File: config.mk
export PLATFORM = asap7
export DESIGN_NAME = dac7611_serial_rx
export DESIGN_NICKNAME = d
export VERILOG_FILES = /design/src/rtl/dac_pkg.sv /design/src/rtl/sync_edge_det.sv /design/src/rtl/dac7611_serial_rx.sv
export SDC_FILE = /design/constraint.sdc
export NUM_CORES = 1
export LEC_CHECK = 0
export BUFFER_PORTS_ARGS = -buffer_cell BUFx4_ASAP7_75t_R
export CORE_ASPECT_RATIO = 0.9
export CORE_UTILIZATION = 55
export CORNER = BC
export DETAILED_ROUTE_END_ITERATION = 8
export GPL_TIMING_DRIVEN = 0
export PLACE_DENSITY = 0.86
export SLEW_MARGIN = 20
export SYNTH_ARGS = -nofsm -noshare
export SYNTH_HDL_FRONTEND = slang
export SYNTH_SLANG_ARGS = --single-unit
File: constraint.sdc
# times in ps, capacitances in fF
create_clock -name clk -period 230 [get_ports clk]
set_input_delay 23 -clock clk [delete_from_list [all_inputs] [get_ports clk]]
set_output_delay 23 -clock clk [all_outputs]
set_load 0.5 [all_outputs]
File: src/rtl/dac_pkg.sv
// ------------------------------------------------------------------
// dac_pkg : shared constants and state encoding for the DAC7611 bus
// Rev 1.0
// ------------------------------------------------------------------
`default_nettype none

package dac_pkg;

  localparam int DAC_BITS = 12;

  localparam int DAC_CLK = 3;
  localparam int DAC_SDI = 2;
  localparam int DAC_LD  = 1;
  localparam int DAC_CLR = 0;

  typedef enum logic [1:0] {
    ST_IDLE   = 2'd0,
    ST_SHIFT  = 2'd1,
    ST_LOADED = 2'd2
  } dac_state_t;

endpackage

`default_nettype wire

File: src/rtl/sync_edge_det.sv
// ------------------------------------------------------------------
// sync_edge_det : N-stage synchronizer with registered edge detection
// Rev 1.0
// ------------------------------------------------------------------
`default_nettype none

module sync_edge_det #(
  parameter int   SYNC_STAGES = 2,
  parameter logic RST_VAL     = 1'b0
) (
  input  logic clk,
  input  logic reset,
  input  logic i_d,
  output logic o_level,
  output logic o_rise,
  output logic o_fall
);

  logic [SYNC_STAGES-1:0] r_sync;
  logic                   r_prev;

  // Reset to the bus idle level so release never fakes an edge
  always_ff @(posedge clk or negedge reset) begin
    if (!reset) begin
      r_sync <= {SYNC_STAGES{RST_VAL}};
      r_prev <= RST_VAL;
    end else begin
      r_sync <= {r_sync[SYNC_STAGES-2:0], i_d};
      r_prev <= r_sync[SYNC_STAGES-1];
    end
  end

  assign o_level = r_sync[SYNC_STAGES-1];
  assign o_rise  = r_sync[SYNC_STAGES-1] & ~r_prev;
  assign o_fall  = ~r_sync[SYNC_STAGES-1] & r_prev;

endmodule

`default_nettype wire

File: src/rtl/dac7611_serial_rx.sv
// ------------------------------------------------------------------
// dac7611_serial_rx : DAC7611 4-wire bus receiver / bit-true DAC model
// Rev 1.0
// ------------------------------------------------------------------
`default_nettype none

module dac7611_serial_rx
  import dac_pkg::*;
#(
  parameter int DATA_BITS   = DAC_BITS,
  parameter int SYNC_STAGES = 2,
  parameter int CNT_W       = 16
) (
  input  logic                 clk,
  input  logic                 reset,
  input  logic [3:0]           dac_signals_4,
  output logic [DATA_BITS-1:0] dac_code,
  output logic                 code_valid,
  output logic                 frame_err,
  output logic                 clr_seen,
  output logic [CNT_W-1:0]     frame_cnt,
  output logic                 busy
);

  localparam int             BCW        = $clog2(DATA_BITS + 2);
  localparam logic [BCW-1:0] C_CNT_FULL = BCW'(DATA_BITS);
  localparam logic [BCW-1:0] C_CNT_SAT  = BCW'(DATA_BITS + 1);

  logic [3:0] w_lvl;
  logic [3:0] w_rise;
  logic [3:0] w_fall;

  for (genvar gi = 0; gi < 4; gi++) begin : g_sync
    sync_edge_det #(
      .SYNC_STAGES (SYNC_STAGES),
      .RST_VAL     (gi != DAC_SDI)
    ) u_sync (
      .clk     (clk),
      .reset   (reset),
      .i_d     (dac_signals_4[gi]),
      .o_level (w_lvl[gi]),
      .o_rise  (w_rise[gi]),
      .o_fall  (w_fall[gi])
    );
  end

  logic w_clk_rise, w_ld_fall, w_ld_rise, w_clr_fall, w_clr_lvl, w_sdi;
  assign w_clk_rise = w_rise[DAC_CLK];
  assign w_ld_fall  = w_fall[DAC_LD];
  assign w_ld_rise  = w_rise[DAC_LD];
  assign w_clr_fall = w_fall[DAC_CLR];
  assign w_clr_lvl  = w_lvl[DAC_CLR];
  assign w_sdi      = w_lvl[DAC_SDI];

  logic w_unused;
  assign w_unused = ^{w_lvl[DAC_CLK], w_lvl[DAC_LD], w_rise[DAC_SDI], w_rise[DAC_CLR],
                      w_fall[DAC_CLK], w_fall[DAC_SDI]};

  dac_state_t           r_state;
  logic [DATA_BITS-1:0] r_shift;
  logic [BCW-1:0]       r_bit_cnt;

  // Shift/count as seen after this cycle's CLK rise, so a coincident LD fall counts that bit
  logic                 w_shift_en;
  logic [DATA_BITS-1:0] w_sh_nxt;
  logic [BCW-1:0]       w_cnt_inc;
  logic [BCW-1:0]       w_cnt_nxt;

  assign w_shift_en = w_clk_rise && (r_state != ST_LOADED);
  assign w_sh_nxt   = w_shift_en ? {r_shift[DATA_BITS-2:0], w_sdi} : r_shift;
  assign w_cnt_inc  = (r_bit_cnt == C_CNT_SAT) ? r_bit_cnt : r_bit_cnt + BCW'(1);
  assign w_cnt_nxt  = w_shift_en ? w_cnt_inc : r_bit_cnt;

  always_ff @(posedge clk or negedge reset) begin
    if (!reset) begin
      r_state    <= ST_IDLE;
      r_shift    <= '0;
      r_bit_cnt  <= '0;
      dac_code   <= '0;
      code_valid <= 1'b0;
      frame_err  <= 1'b0;
      clr_seen   <= 1'b0;
      frame_cnt  <= '0;
    end else begin
      code_valid <= 1'b0;
      frame_err  <= 1'b0;
      clr_seen   <= w_clr_fall;
      r_shift    <= w_sh_nxt;
      r_bit_cnt  <= w_cnt_nxt;
      case (r_state)
        ST_IDLE, ST_SHIFT: begin
          if (w_ld_fall) begin
            r_state <= ST_LOADED;
            if (w_cnt_nxt == C_CNT_FULL) begin
              dac_code   <= w_sh_nxt;
              code_valid <= w_clr_lvl;
              if (frame_cnt != {CNT_W{1'b1}}) frame_cnt <= frame_cnt + CNT_W'(1);
            end else begin
              frame_err <= 1'b1;
              if (w_cnt_nxt != '0) dac_code <= w_sh_nxt;
            end
          end else if (w_shift_en) begin
            r_state <= ST_SHIFT;
          end
        end
        ST_LOADED: begin
          if (w_ld_rise) begin
            r_state   <= ST_IDLE;
            r_bit_cnt <= '0;
          end
        end
        default: r_state <= ST_IDLE;
      endcase
      if (!w_clr_lvl) dac_code <= '0;
    end
  end

  assign busy = (r_state != ST_IDLE);

endmodule

`default_nettype wire

== Word level (Yosys, flattened, before mapping) ==
Index checks and enable logic that the tools add are counted.

* Equality and inequality tests: 11
* Muxes and demuxes: 20
* Bitwise gates (word level): 8
* Reduce and logical (&&, ||, !) cells: 8
* Add/sub/neg operators: 2

{| class="wikitable"
|+ Operator list
! operator !! number
|-
| 2-to-1 mux 12 bit || 6
|-
| adder 16 x 1 -> 16 bit (second input constant) || 1
|-
| 2-to-1 mux 4 bit || 4
|-
| != test 16 bit (second input constant) || 1
|-
| equality test 4 bit (second input constant) || 2
|-
| 2-to-1 mux 1 bit || 6
|-
| 2-to-1 mux 2 bit || 3
|-
| adder 4 x 1 -> 4 bit (second input constant) || 1
|-
| bitwise AND 1 bit || 4
|-
| != test 2 x 1 -> 1 bit (second input constant) || 2
|-
| != test 2 bit (second input constant) || 2
|-
| NOT 1 bit || 4
|-
| one-hot mux 2 bit (2 select lines) || 1
|-
| AND reduction 4 bit || 1
|-
| nonzero test 4 bit || 1
|-
| != test 3 x 2 -> 1 bit (second input constant) || 1
|-
| != test 3 bit (second input constant) || 1
|-
| AND reduction 3 bit || 1
|-
| equality test 2 x 1 -> 1 bit (second input constant) || 1
|-
| equality test 2 bit (second input constant) || 1
|-
| logical NOT 2 bit || 1
|-
| AND reduction 2 bit || 1
|-
| nonzero test 2 bit || 1
|-
| OR reduction 2 bit || 1
|-
| logical AND 1 bit || 1
|}

* Logic and storage cells: 64
* Output and inout port bits: 32
* Bits of input ports: 6
* Register bits: 60

== Logic depth before layout (Yosys ltp) ==
Gate-level depths: netlist (run 1).

* Depth after elaboration: 10
* Depth in mapped cells: 8
* Mapped depth without buffers: 6

== By module ==
From an unflattened synthesis (run 1), not the netlist that was laid out.

* Cells, all modules: 261
* Area total of the unflattened synthesis: 40.503 um2

{| class="wikitable"
|+ By module, submodules not included
! module !! seq. area each (um2) !! instances !! cells an instance !! area an instance (um2)
|-
| dac7611_serial_rx || 18.575 || 1 || 229 || 34.321
|-
| sync_edge_det || 1.137 || 4 || 8 || 1.545
|}

== Worst setup path before layout (run 1) ==
Ideal clock, no wire load.

* Path type: flip-flop to flip-flop
* From: reg frame_cnt[0]
* To: reg frame_cnt[3]
* Clock period less this slack: 223.0 ps
* Cell stages (with the launch flop): 7
* Path buffers: 0
* Arrival time: 207.6 ps
* Required time: 214.6 ps
* Setup time: 15.4 ps
* Slack: 7.0 ps
* Cells stage by stage: DFFASRHQNx1 -> OR5x1 -> OR4x2 -> NOR3x2 -> AOI211x1 -> AND3x2 -> XNOR2x1

* Longest elaborated chain between the ends: 2
* Elaborated cells on any way between the ends: 3
* Classes of those cells: add/sub (1); eq/ne (1); reduce/logical (1)

{| class="wikitable"
|+ RTL lines
! what !! RTL line !! text
|-
| from (decl) || dac7611_serial_rx.sv:21 || <nowiki>output logic [CNT_W-1:0] frame_cnt,</nowiki>
|-
| from (signal assigned) || dac7611_serial_rx.sv:97 || <nowiki>if (frame_cnt != {CNT_W{1'b1}}) frame_cnt <= frame_cnt + CNT_W'(1);</nowiki>
|-
| parallel branches: the longest is 2 deep, another holds adder 16 x 1 -> 16 bit || - ||
|}

Parallel ways; which one is timed is not known.
A chain may end at the register's enable or synchronous reset.

== Worst setup path in the final report (run 1) ==
* From: reg g_sync[3].u_sync.r_sync[1]
* To: reg frame_cnt[10]

* Longest elaborated chain between the ends: 5

{| class="wikitable"
|+ RTL lines
! what !! RTL line !! text
|-
| from (decl) || sync_edge_det.sv:19 || <nowiki>logic [SYNC_STAGES-1:0] r_sync;</nowiki>
|-
| from (signal assigned) || sync_edge_det.sv:25 || <nowiki>r_sync <= {SYNC_STAGES{RST_VAL}};</nowiki>
|-
| from (signal assigned) || sync_edge_det.sv:28 || <nowiki>r_sync <= {r_sync[SYNC_STAGES-2:0], i_d};</nowiki>
|-
| bitwise AND 1 bit || sync_edge_det.sv:34 || <nowiki>assign o_rise = r_sync[SYNC_STAGES-1] & ~r_prev;</nowiki>
|-
| logical AND 1 bit || dac7611_serial_rx.sv:69 || <nowiki>assign w_shift_en = w_clk_rise && (r_state != ST_LOADED);</nowiki>
|-
| 2-to-1 mux 4 bit || dac7611_serial_rx.sv:72 || <nowiki>assign w_cnt_nxt = w_shift_en ? w_cnt_inc : r_bit_cnt;</nowiki>
|-
| equality test 4 bit || dac7611_serial_rx.sv:94 || <nowiki>if (w_cnt_nxt == C_CNT_FULL) begin</nowiki>
|-
| AND reduction 4 bit (no line) || - ||
|}

No other way between the ends.

==> results of run 1 <==
[cells by family (layout without fill, tap and decap cells)]
family | after synthesis | in the layout | synth area share [%]
other cells | 1 | 60 | 0.108
buf+inv | 56 | 125 | 6.76
simple gates | 85 | 85 | 19.7
compound gates | 43 | 44 | 11.9
flops | 60 | 60 | 56.4
xor+xnor | 12 | 12 | 5.03
[placed cells by master, fill, tap and decap left out, types with 2 or more instances in the layout]
cell type,Yosys,final
AND2x2,30,30
AND3x1,5,5
AND3x2,2,2
AO21x1,5,5
AOI211x1,1,2
AOI21x1,14,14
BUFx2,3,24
BUFx3,4,11
BUFx4,0,37
DFFASRHQNx1,60,60
INVx1,48,48
NAND2x1,3,3
NOR2x1,22,22
OA211x2,4,4
OA21x2,16,16
OAI21x1,2,2
OR2x2,3,3
OR3x1,5,4
OR4x1,8,8
OR4x2,4,4
OR5x1,2,2
TIEHIx1,1,60
XNOR2x1,7,7
XNOR2x2,5,5
[critical path: cells and delay by family (launching register included)]
kind / cells / cell delay, ps
AO/OA/AOI/OAI: 2 / 51
XOR/XNOR: 1 / 21
buffers and inverters: 2 / 28
flip-flops: 1 / 47
AND/OR/NAND/NOR: 2 / 63
[state kept, by name, summed over array words and instances (netlist names)]
register / count
clr_seen: 1
code_valid: 1
dac_code: 12
frame_cnt: 16
frame_err: 1
g_sync.u_sync.r_prev: 3
g_sync.u_sync.r_sync: 8
r_bit_cnt: 4
r_shift: 12
r_state: 2
[how the worst max path moves through the flow]
stage                                          start            end  slack, ps
final                     g_sync[3].u_sync.r_sync[1]  frame_cnt[10]          4
after global routing      g_sync[3].u_sync.r_sync[1]  frame_cnt[10]         -1
after CTS                 g_sync[3].u_sync.r_sync[1]    dac_code[8]        0.5
after detailed placement                frame_cnt[0]   frame_cnt[1]         -9
after global placement                  frame_cnt[0]   frame_cnt[3]         -7
after floorplan                         frame_cnt[0]   frame_cnt[3]          7
[layout make-up]
cell class	instances	area, um2
clock buffer	14	1.28
inverter	49	2.16
multi-input combinational	141	15.0
timing repair buffer	54	5.13
clock inverter	1	0.0729
tap	58	1.69
buffer	7	0.598
tie	60	2.62
fill	341	18.9
sequential	60	22.7
[metal layers]
metal	vias to the layer above	part of all wire, %
M7	-	0
M6	0	0
M5	0	4.0
M4	35	11
M3	180	50
M2	1431	35
M1	991	-
[repair_timing]
action / 4_1_cts / 5_1_grt
setup buffers: 6 / 2
gates resized for setup: 0 / 2
setup endpoints to repair: 24 / 15
pin swaps: 1 / 2
endpoints found under the hold margin: 12 / 0
gates cloned: 1 / 0
hold buffers: 9 / 0
[where the power goes]
part	internal, mW	total [mW]	switching (mW)
Sequential	0.402	0.463	0.0616
Clock	0.119	0.254	0.135
Combinational	0.149	0.278	0.129
Total	0.669	0.995	0.326
[per-stage QoR]
step                cells  utilization, %
detailed placement    411            68.9
global placement      411            68.9
floorplan             316               -
CTS                   442            72.8
global route          444            73.1
finish                444            73.1
==> impl_metrics.tcl, run 1 <==
set metrics [dict create \
    cellPowerDensity_nw_per_um2 19400 \
    clock-sinks 60 \
    coreArea_um2 70.2 \
    min_period_over_period_pct 98.1 \
    ys.flop_type "DFFASRHQNx1" \
    grt_busiest_layer "M2" \
    netlist_area_um2 40.3 \
    vdd_ir_drop_max_uv 5230 \
    ys_seq_area_share_pct 56.4 \
    yosys-top-cells-count "60 x DFFASRHQNx1, 48 x INVx1, 30 x AND2x2, 22 x NOR2x1, 16 x OA21x2" \
    cts_buffers 9 \
    setup_tns_ps 0 \
    dr.pass1.iters 2 \
    cp.required_ps 260 \
    avgSynthCellArea_um2 0.157 \
    start_util_pct 57.4 \
    io_buffer_count 37 \
    slew_headroom_pct 61.8 \
    dpl_worst_slack_ps -8.53 \
    min_from "dac_signals_4[1]" \
    m2Wirelength_um 238 \
    synthDistinctLibCells 26 \
    area_growth_syn_to_layout_pct 27.2 \
    start_kind "flop" \
    max-cap-violations 0 \
    grt_pass1_wl_mm 1.12 \
    yosys_warnings 1 \
    hold_viol_final 0 \
    worstHoldEndpoint "g_sync[1].u_sync.r_sync[0]" \
    power_mw 0.995 \
    drt_iter0_drc 46 \
    cts_buffer_depth 2 \
    yosysTopAreaCellShare_pct 56.4 \
    post-dp-hpwl_um 464 \
    path_cells "INVx2 > OA211x2 > OR3x2 > AO21x1 > BUFx3 > OR4x2 > XNOR2x2" \
    cp_max_fo 9 \
    ys_ff_latch 60 \
    r2r_cells 7 \
    vias 2637 \
    drive_above_1_share_pct 37.3 \
    antenna_cells 0 \
    overflow 0 \
    wl_m3_um 336 \
    m4_wirelength_um 73 \
    slowest_stage "DFFASRHQNx1" \
    grt_max_degree 61 \
    critical-path-max-stage-delay_ps 47 \
    fin_worst_skew_ps 4.03 \
    placed_area_um2 48.4 \
    drc 0 \
    cts-htree-levels 3 \
    globalRoutem2Util_pct 17.6 \
    outcome "completed" \
    clock_latency_ps 44 \
    io_pins 38 \
    hold_depth 3 \
    cts_tree "built" \
    hold_class "in -> reg" \
    synth_most_common_cell "DFFASRHQNx1" \
    r2r-end "frame_cnt[10]" \
    cts-root-buf "BUFx2" \
    synthCells 257 \
    clk_pin_slew_worst_paths_ps 21 \
    die_width_um 11.0 \
    grtUsageTotal_pct 7.99 \
    grt_use_m4_pct 2.70 \
    period_needed_ps 226 \
    arrival_ps 255 \
    tightestPinTransition_ps 122 \
    die_h_um 10.1 \
    rows 29 \
    worstSetupPathType "reg -> reg" \
    layout.nets 388 \
    synthArstFlopShare_pct 100 \
    cellLeakagePower_nw 25.0 \
    via_per_inst 5.94 \
    hold_ws_ps 4.73 \
    gp_congestion 0.551 \
    postRouteWirelength_um 675 \
    detail-route-antenna-nets 0 \
    grt_pass1_vias 2525 \
    fin_area_um2 51.3 \
    fin_ws_ps 4.27 \
    yosysTopAreaCell "DFFASRHQNx1" \
    ys_top_cells_by_area "DFFASRHQNx1 56%, AND2x2 6.5%, INVx1 5.2%" \
    reg2reg_slack_ps 4 \
    worstReg2RegStart "g_sync[3].u_sync.r_sync[1]" \
    critPathCaptureType "flop" \
    wire_per_inst_um 1.52 \
    max_freq_mhz 4430 \
    grtUsagem3_pct 15.8 \
    final_max_slew_viol_count 0 \
    die_area_um2 112 \
    setup_violations 0 \
]
Note: power is estimated with default switching activity, not from simulation.
==> inputs of run 2 (changes only) <==
==> constraint.sdc (replaced) <==
# times in ps, capacitances in fF
create_clock -name clk -period 249 [get_ports clk]
set_input_delay 24.9 -clock clk [delete_from_list [all_inputs] [get_ports clk]]
set_output_delay 24.9 -clock clk [all_outputs]
set_load 0.5 [all_outputs]
==> run 2 against run 1 <==
Count of clock-buffer cells in the layout is the same; maximum frequency down 7.0%; highest routed layer unchanged; power fell by 8.7%; first-iteration DRC count rose by 13%.
==> impl_metrics.tcl, run 2 (synthesis results as in run 1) <==
set metrics [dict create \
    clock-sinks 60 \
    die_width_um 11.0 \
    arrival_ps 272 \
    nFillCells 350 \
    regMostFlops "frame_cnt" \
    m2Wirelength_um 242 \
    rsz0062_at_grt "false" \
    die_area_um2 112 \
    area_growth_syn_to_layout_pct 25.0 \
    outcome "completed" \
    ctsResizeCount 0 \
    cellPowerDensity_nw_per_um2 18000 \
    critPathCaptureType "flop" \
    post-dp-hpwl_um 464 \
    min_period_over_period_pct 97.5 \
    slowest_stage "DFFASRHQNx1" \
    tightestPinTransition_ps 128 \
    worstSetupPathType "reg -> reg" \
    fin_worst_skew_ps 4.06 \
    clock_latency_ps 45 \
    postCtsHoldBufs 8 \
    critical-path-max-stage-delay_ps 57 \
    setup_tns_ps 0 \
    dp_cells 411 \
    m4_wirelength_um 59 \
    hold_viol_final 0 \
    start_kind "flop" \
    clk_pin_slew_worst_paths_ps 21 \
    cts_tree "built" \
    overflow 0 \
    cp_max_fo 10 \
    cts_buffers 9 \
    via_per_inst 5.92 \
    grt_pass1_wl_mm 1.09 \
    cts-htree-levels 3 \
    io_pins 38 \
    cts_setup_buffers 0 \
    vias 2575 \
    final_max_slew_viol_count 0 \
    antenna_cells 0 \
    cts_buffer_depth 2 \
    instances_no_fill 435 \
    cp.required_ps 278 \
    gp_congestion 0.551 \
    wl_m3_um 328 \
    wire_per_inst_um 1.51 \
    slew_headroom_pct 59.9 \
    vdd_ir_drop_max_uv 4890 \
    largestRegisters "frame_cnt x16, dac_code x12, r_shift x12" \
    detail-route-antenna-nets 0 \
    final_cell_mix "60 x DFFASRHQNx1, 60 x TIEHIx1, 48 x INVx1" \
    placed_area_um2 48.4 \
    fin_ws_ps 6.21 \
    max_freq_mhz 4120 \
    max-cap-violations 0 \
    dr.pass1.iters 3 \
    period_needed_ps 243 \
    dpl_worst_slack_ps 10.5 \
    postRouteWirelength_um 657 \
    grt_pass1_vias 2464 \
    hold_class "in -> reg" \
    start_util_pct 57.4 \
    grt_max_degree 61 \
    io_buffer_count 37 \
    fin_area_um2 50.4 \
    layout.nets 379 \
    cellLeakagePower_nw 24.0 \
    die_h_um 10.1 \
    seq_area_um2 22.7 \
    drc 0 \
    path_cells "OR5x1 > OR4x2 > NOR3x2 > AOI211x1 > AND3x1 > XNOR2x1" \
    drive_above_1_share_pct 35.8 \
    setup_violations 0 \
    drt_iter0_drc 52 \
    rows 29 \
    largest_reg_flops 16 \
    grtUsageTotal_pct 7.77 \
    multi_input_area_um2 14.8 \
    cts-root-buf "BUFx2" \
    coreArea_um2 70.2 \
]
[run 2: changes by cell type in the layout (fill, tap and decap cells not counted)]
| cell | change |
|---|---|
| BUFx4f | -1 |
| BUFx3 | -7 |
| OR3x1 | +1 |
| AOI211x1 | -1 |
| OR3x2 | -1 |
[run 2: worst paths after layout]
kind / startpoint / cells after the start / endpoint / slack, ps
max in group asynchronous: reset / 2 / g_sync[0].u_sync.r_prev / 175
worst max register to register: frame_cnt[0] / 6 / frame_cnt[9] / 6
worst min-delay path: dac_signals_4[1] / 3 / g_sync[1].u_sync.r_sync[0] / 6
worst min register to register: g_sync[1].u_sync.r_sync[0] / 1 / g_sync[1].u_sync.r_sync[1] / 32
worst max-delay path: frame_cnt[0] / 6 / frame_cnt[9] / 6
min in group asynchronous: reset / 2 / frame_cnt[2] / 9
[run 2: final cells by class]
type,count,area share (%)
flip-flops and latches,60,45.2
multi-input cells,140,29.4
repair buffers,46,8.80
clock inverters,1,0.145
clock buffers,14,2.55
plain buffers,7,1.13
tie cells,60,5.21
inverters,49,4.28
well taps,58,3.36
[run 2: layer usage]
layer	share of wire, %	vias to the layer above	global-route usage (%)
M1	-	969	-
M3	50	147	15.2
M5	4.1	0	3.26
M2	37	1423	17.3
M6	0	0	0
M7	0	-	0
M4	9.0	36	2.59
[run 2: metrics by stage]
step / power, mW / hold slack (ps) / util [%]
CTS: 0.908 / 0.376 / 71.7
global placement: 0.671 / 30.9 / 68.9
floorplan: 0.613 / -0.892 / -
global route: 0.936 / 3.27 / 71.8
detailed placement: 0.677 / 31.2 / 68.9
finish: 0.908 / 6.43 / 71.8
[run 2: power by group]
group	switching (mW)	internal (mW)	total, mW
Clock	0.126	0.110	0.235
Combinational	0.112	0.129	0.241
Sequential	0.0611	0.371	0.432
Total	0.299	0.610	0.908
[run 2: worst max-delay path, delay by kind of cell (launching register included)]
| family | cells | cell delay, ps |
|---|---|---|
| AOI/OAI and AO/OA | 1 | 29 |
| xor gates and xnor gates | 1 | 10 |
| DFF | 1 | 57 |
| and+or+nand+nor | 4 | 129 |
==> inputs of run 3 (changes only) <==
--- a/config.mk
+++ b/config.mk
@@ -12,6 +12,7 @@
 export DETAILED_ROUTE_END_ITERATION = 8
 export GPL_TIMING_DRIVEN = 0
 export PLACE_DENSITY = 0.86
+export RECOVER_POWER = 50
 export SLEW_MARGIN = 20
 export SYNTH_ARGS = -nofsm -noshare
 export SYNTH_HDL_FRONTEND = slang
==> run 3 against run 2 <==
Routed wire length unchanged; register-to-register slack about the same; worst hold slack is the same; first-iteration DRC count is the same; clock skew unchanged; via count unchanged; combinational power about the same; core utilization is essentially flat; die area stayed put; largest power group unchanged; highest routed layer unchanged.
==> impl_metrics.tcl, run 3 (synthesis results as in run 1) <==
set metrics [dict create \
    outcome "completed" \
    critPathCaptureType "flop" \
    dr.pass1.iters 3 \
    final_max_slew_viol_count 0 \
    slew_headroom_pct 33.6 \
    largestRegisters "frame_cnt x16, dac_code x12, r_shift x12" \
    rows 29 \
    fin_worst_skew_ps 4.06 \
    regMostFlops "frame_cnt" \
    die_area_um2 112 \
    worstSetupPathType "reg -> reg" \
    cts_buffers 9 \
    drt_iter0_drc 52 \
    period_needed_ps 243 \
    r2r_cells 6 \
    dpl_worst_slack_ps 10.5 \
    critical-path-max-stage-delay_ps 57 \
    gp_congestion 0.551 \
    io_buffer_count 37 \
    tightestPinTransition_ps 212 \
    min_period_over_period_pct 97.5 \
    largest_reg_flops 16 \
    drc 0 \
    grt_pass1_vias 2464 \
    start_kind "flop" \
    layout.nets 379 \
    clock_latency_ps 45 \
    grt_max_degree 61 \
    cp_max_fo 10 \
    cts-htree-levels 3 \
    grtUsageTotal_pct 7.77 \
    wire_per_inst_um 1.51 \
    hold_viol_final 0 \
    start_util_pct 57.4 \
    area_growth_syn_to_layout_pct 24.9 \
    setup_tns_ps 0 \
    fin_ws_ps 6.21 \
    die_h_um 10.1 \
    grt_pass1_wl_mm 1.09 \
    postRouteWirelength_um 657 \
    antenna_cells 0 \
    overflow 0 \
    cellLeakagePower_nw 24.0 \
    arrival_ps 272 \
    via_per_inst 5.92 \
    detail-route-antenna-nets 0 \
    post-dp-hpwl_um 464 \
    slowest_stage "DFFASRHQNx1" \
    ctsResizeCount 0 \
    cp.required_ps 278 \
    drive_above_1_share_pct 35.8 \
    postCtsHoldBufs 8 \
    vdd_ir_drop_max_uv 4890 \
    clk_pin_slew_worst_paths_ps 21 \
    setup_violations 0 \
    coreArea_um2 70.2 \
    cts_setup_buffers 0 \
    rsz0062_at_grt "false" \
    cts-root-buf "BUFx2" \
    clock-sinks 60 \
    hold_depth 3 \
    cellPowerDensity_nw_per_um2 18000 \
    seq_area_um2 22.7 \
    max_freq_mhz 4120 \
    max-cap-violations 0 \
    io_pins 38 \
    path_cells "OR5x1 > OR4x2 > NOR3x2 > AOI211x1 > AND3x1 > XNOR2x1" \
    cts_buffer_depth 2 \
    nFillCells 350 \
    hold_class "in -> reg" \
    final_cell_mix "60 x DFFASRHQNx1, 60 x TIEHIx1, 48 x INVx1" \
    cts_tree "built" \
    multi_input_area_um2 14.8 \
    vias 2575 \
    die_width_um 11.0 \
]
run 3: cell types whose count changed in the layout (fill, tap and decap cells not counted):
cell,previous run,this run
BUFx4,37,36
BUFx2,24,25
run 3: worst paths after layout:
path	slack, ps	startpoint	to
worst min register to register	32	g_sync[1].u_sync.r_sync[0]	g_sync[1].u_sync.r_sync[1]
worst max register to register	6	frame_cnt[0]	frame_cnt[9]
worst min-delay path	6	dac_signals_4[1]	g_sync[1].u_sync.r_sync[0]
max in group asynchronous	132	reset	g_sync[0].u_sync.r_prev
worst max-delay path	6	frame_cnt[0]	frame_cnt[9]
min in group asynchronous	31	reset	frame_cnt[2]
run 3: worst max-delay path: cells and delay by family (launching register included):
family | cells | cell delay (ps)
simple gates | 4 | 129
flops | 1 | 57
compound gates | 1 | 29
xor+xnor | 1 | 10
run 3: area by class of cell:
type / instances / share of cell area [%]
multi-input combinational: 140 / 29.4
clock buffer: 14 / 2.55
clock inverter: 1 / 0.145
inverter: 49 / 4.29
buffer: 7 / 1.13
timing repair buffer: 46 / 8.75
sequential: 60 / 45.2
tap: 58 / 3.36
tie: 60 / 5.21
run 3: per-stage QoR:
stage / util [%] / std cells / hold slack (ps) / power, mW / area, um2
after CTS: 71.7 / 434 / 0.376 / 0.908 / 50.3
after global placement: 68.9 / 411 / 30.9 / 0.671 / 48.4
after detailed placement: 68.9 / 411 / 31.2 / 0.677 / 48.4
final: 71.7 / 435 / 6.43 / 0.908 / 50.3
after global routing: 71.7 / 435 / 3.27 / 0.936 / 50.3
after floorplan: - / 316 / -0.892 / 0.613 / 42.9
run 3: routing by layer:
| layer | GRT usage, % | vias up | wire (um) |
|---|---|---|---|
| M4 | 2.59 | 36 | 59 |
| M3 | 15.2 | 147 | 328 |
| M7 | 0 | - | 0 |
| M6 | 0 | 0 | 0 |
| M1 | - | 969 | - |
| M2 | 17.3 | 1423 | 242 |
| M5 | 3.26 | 0 | 27 |
run 3: power breakdown:
part	switching (mW)	internal, mW	leakage [nW]
logic	0.112	0.129	16.4
registers	0.0611	0.372	6.64
clock network	0.126	0.110	0.951
total	0.299	0.610	24.0
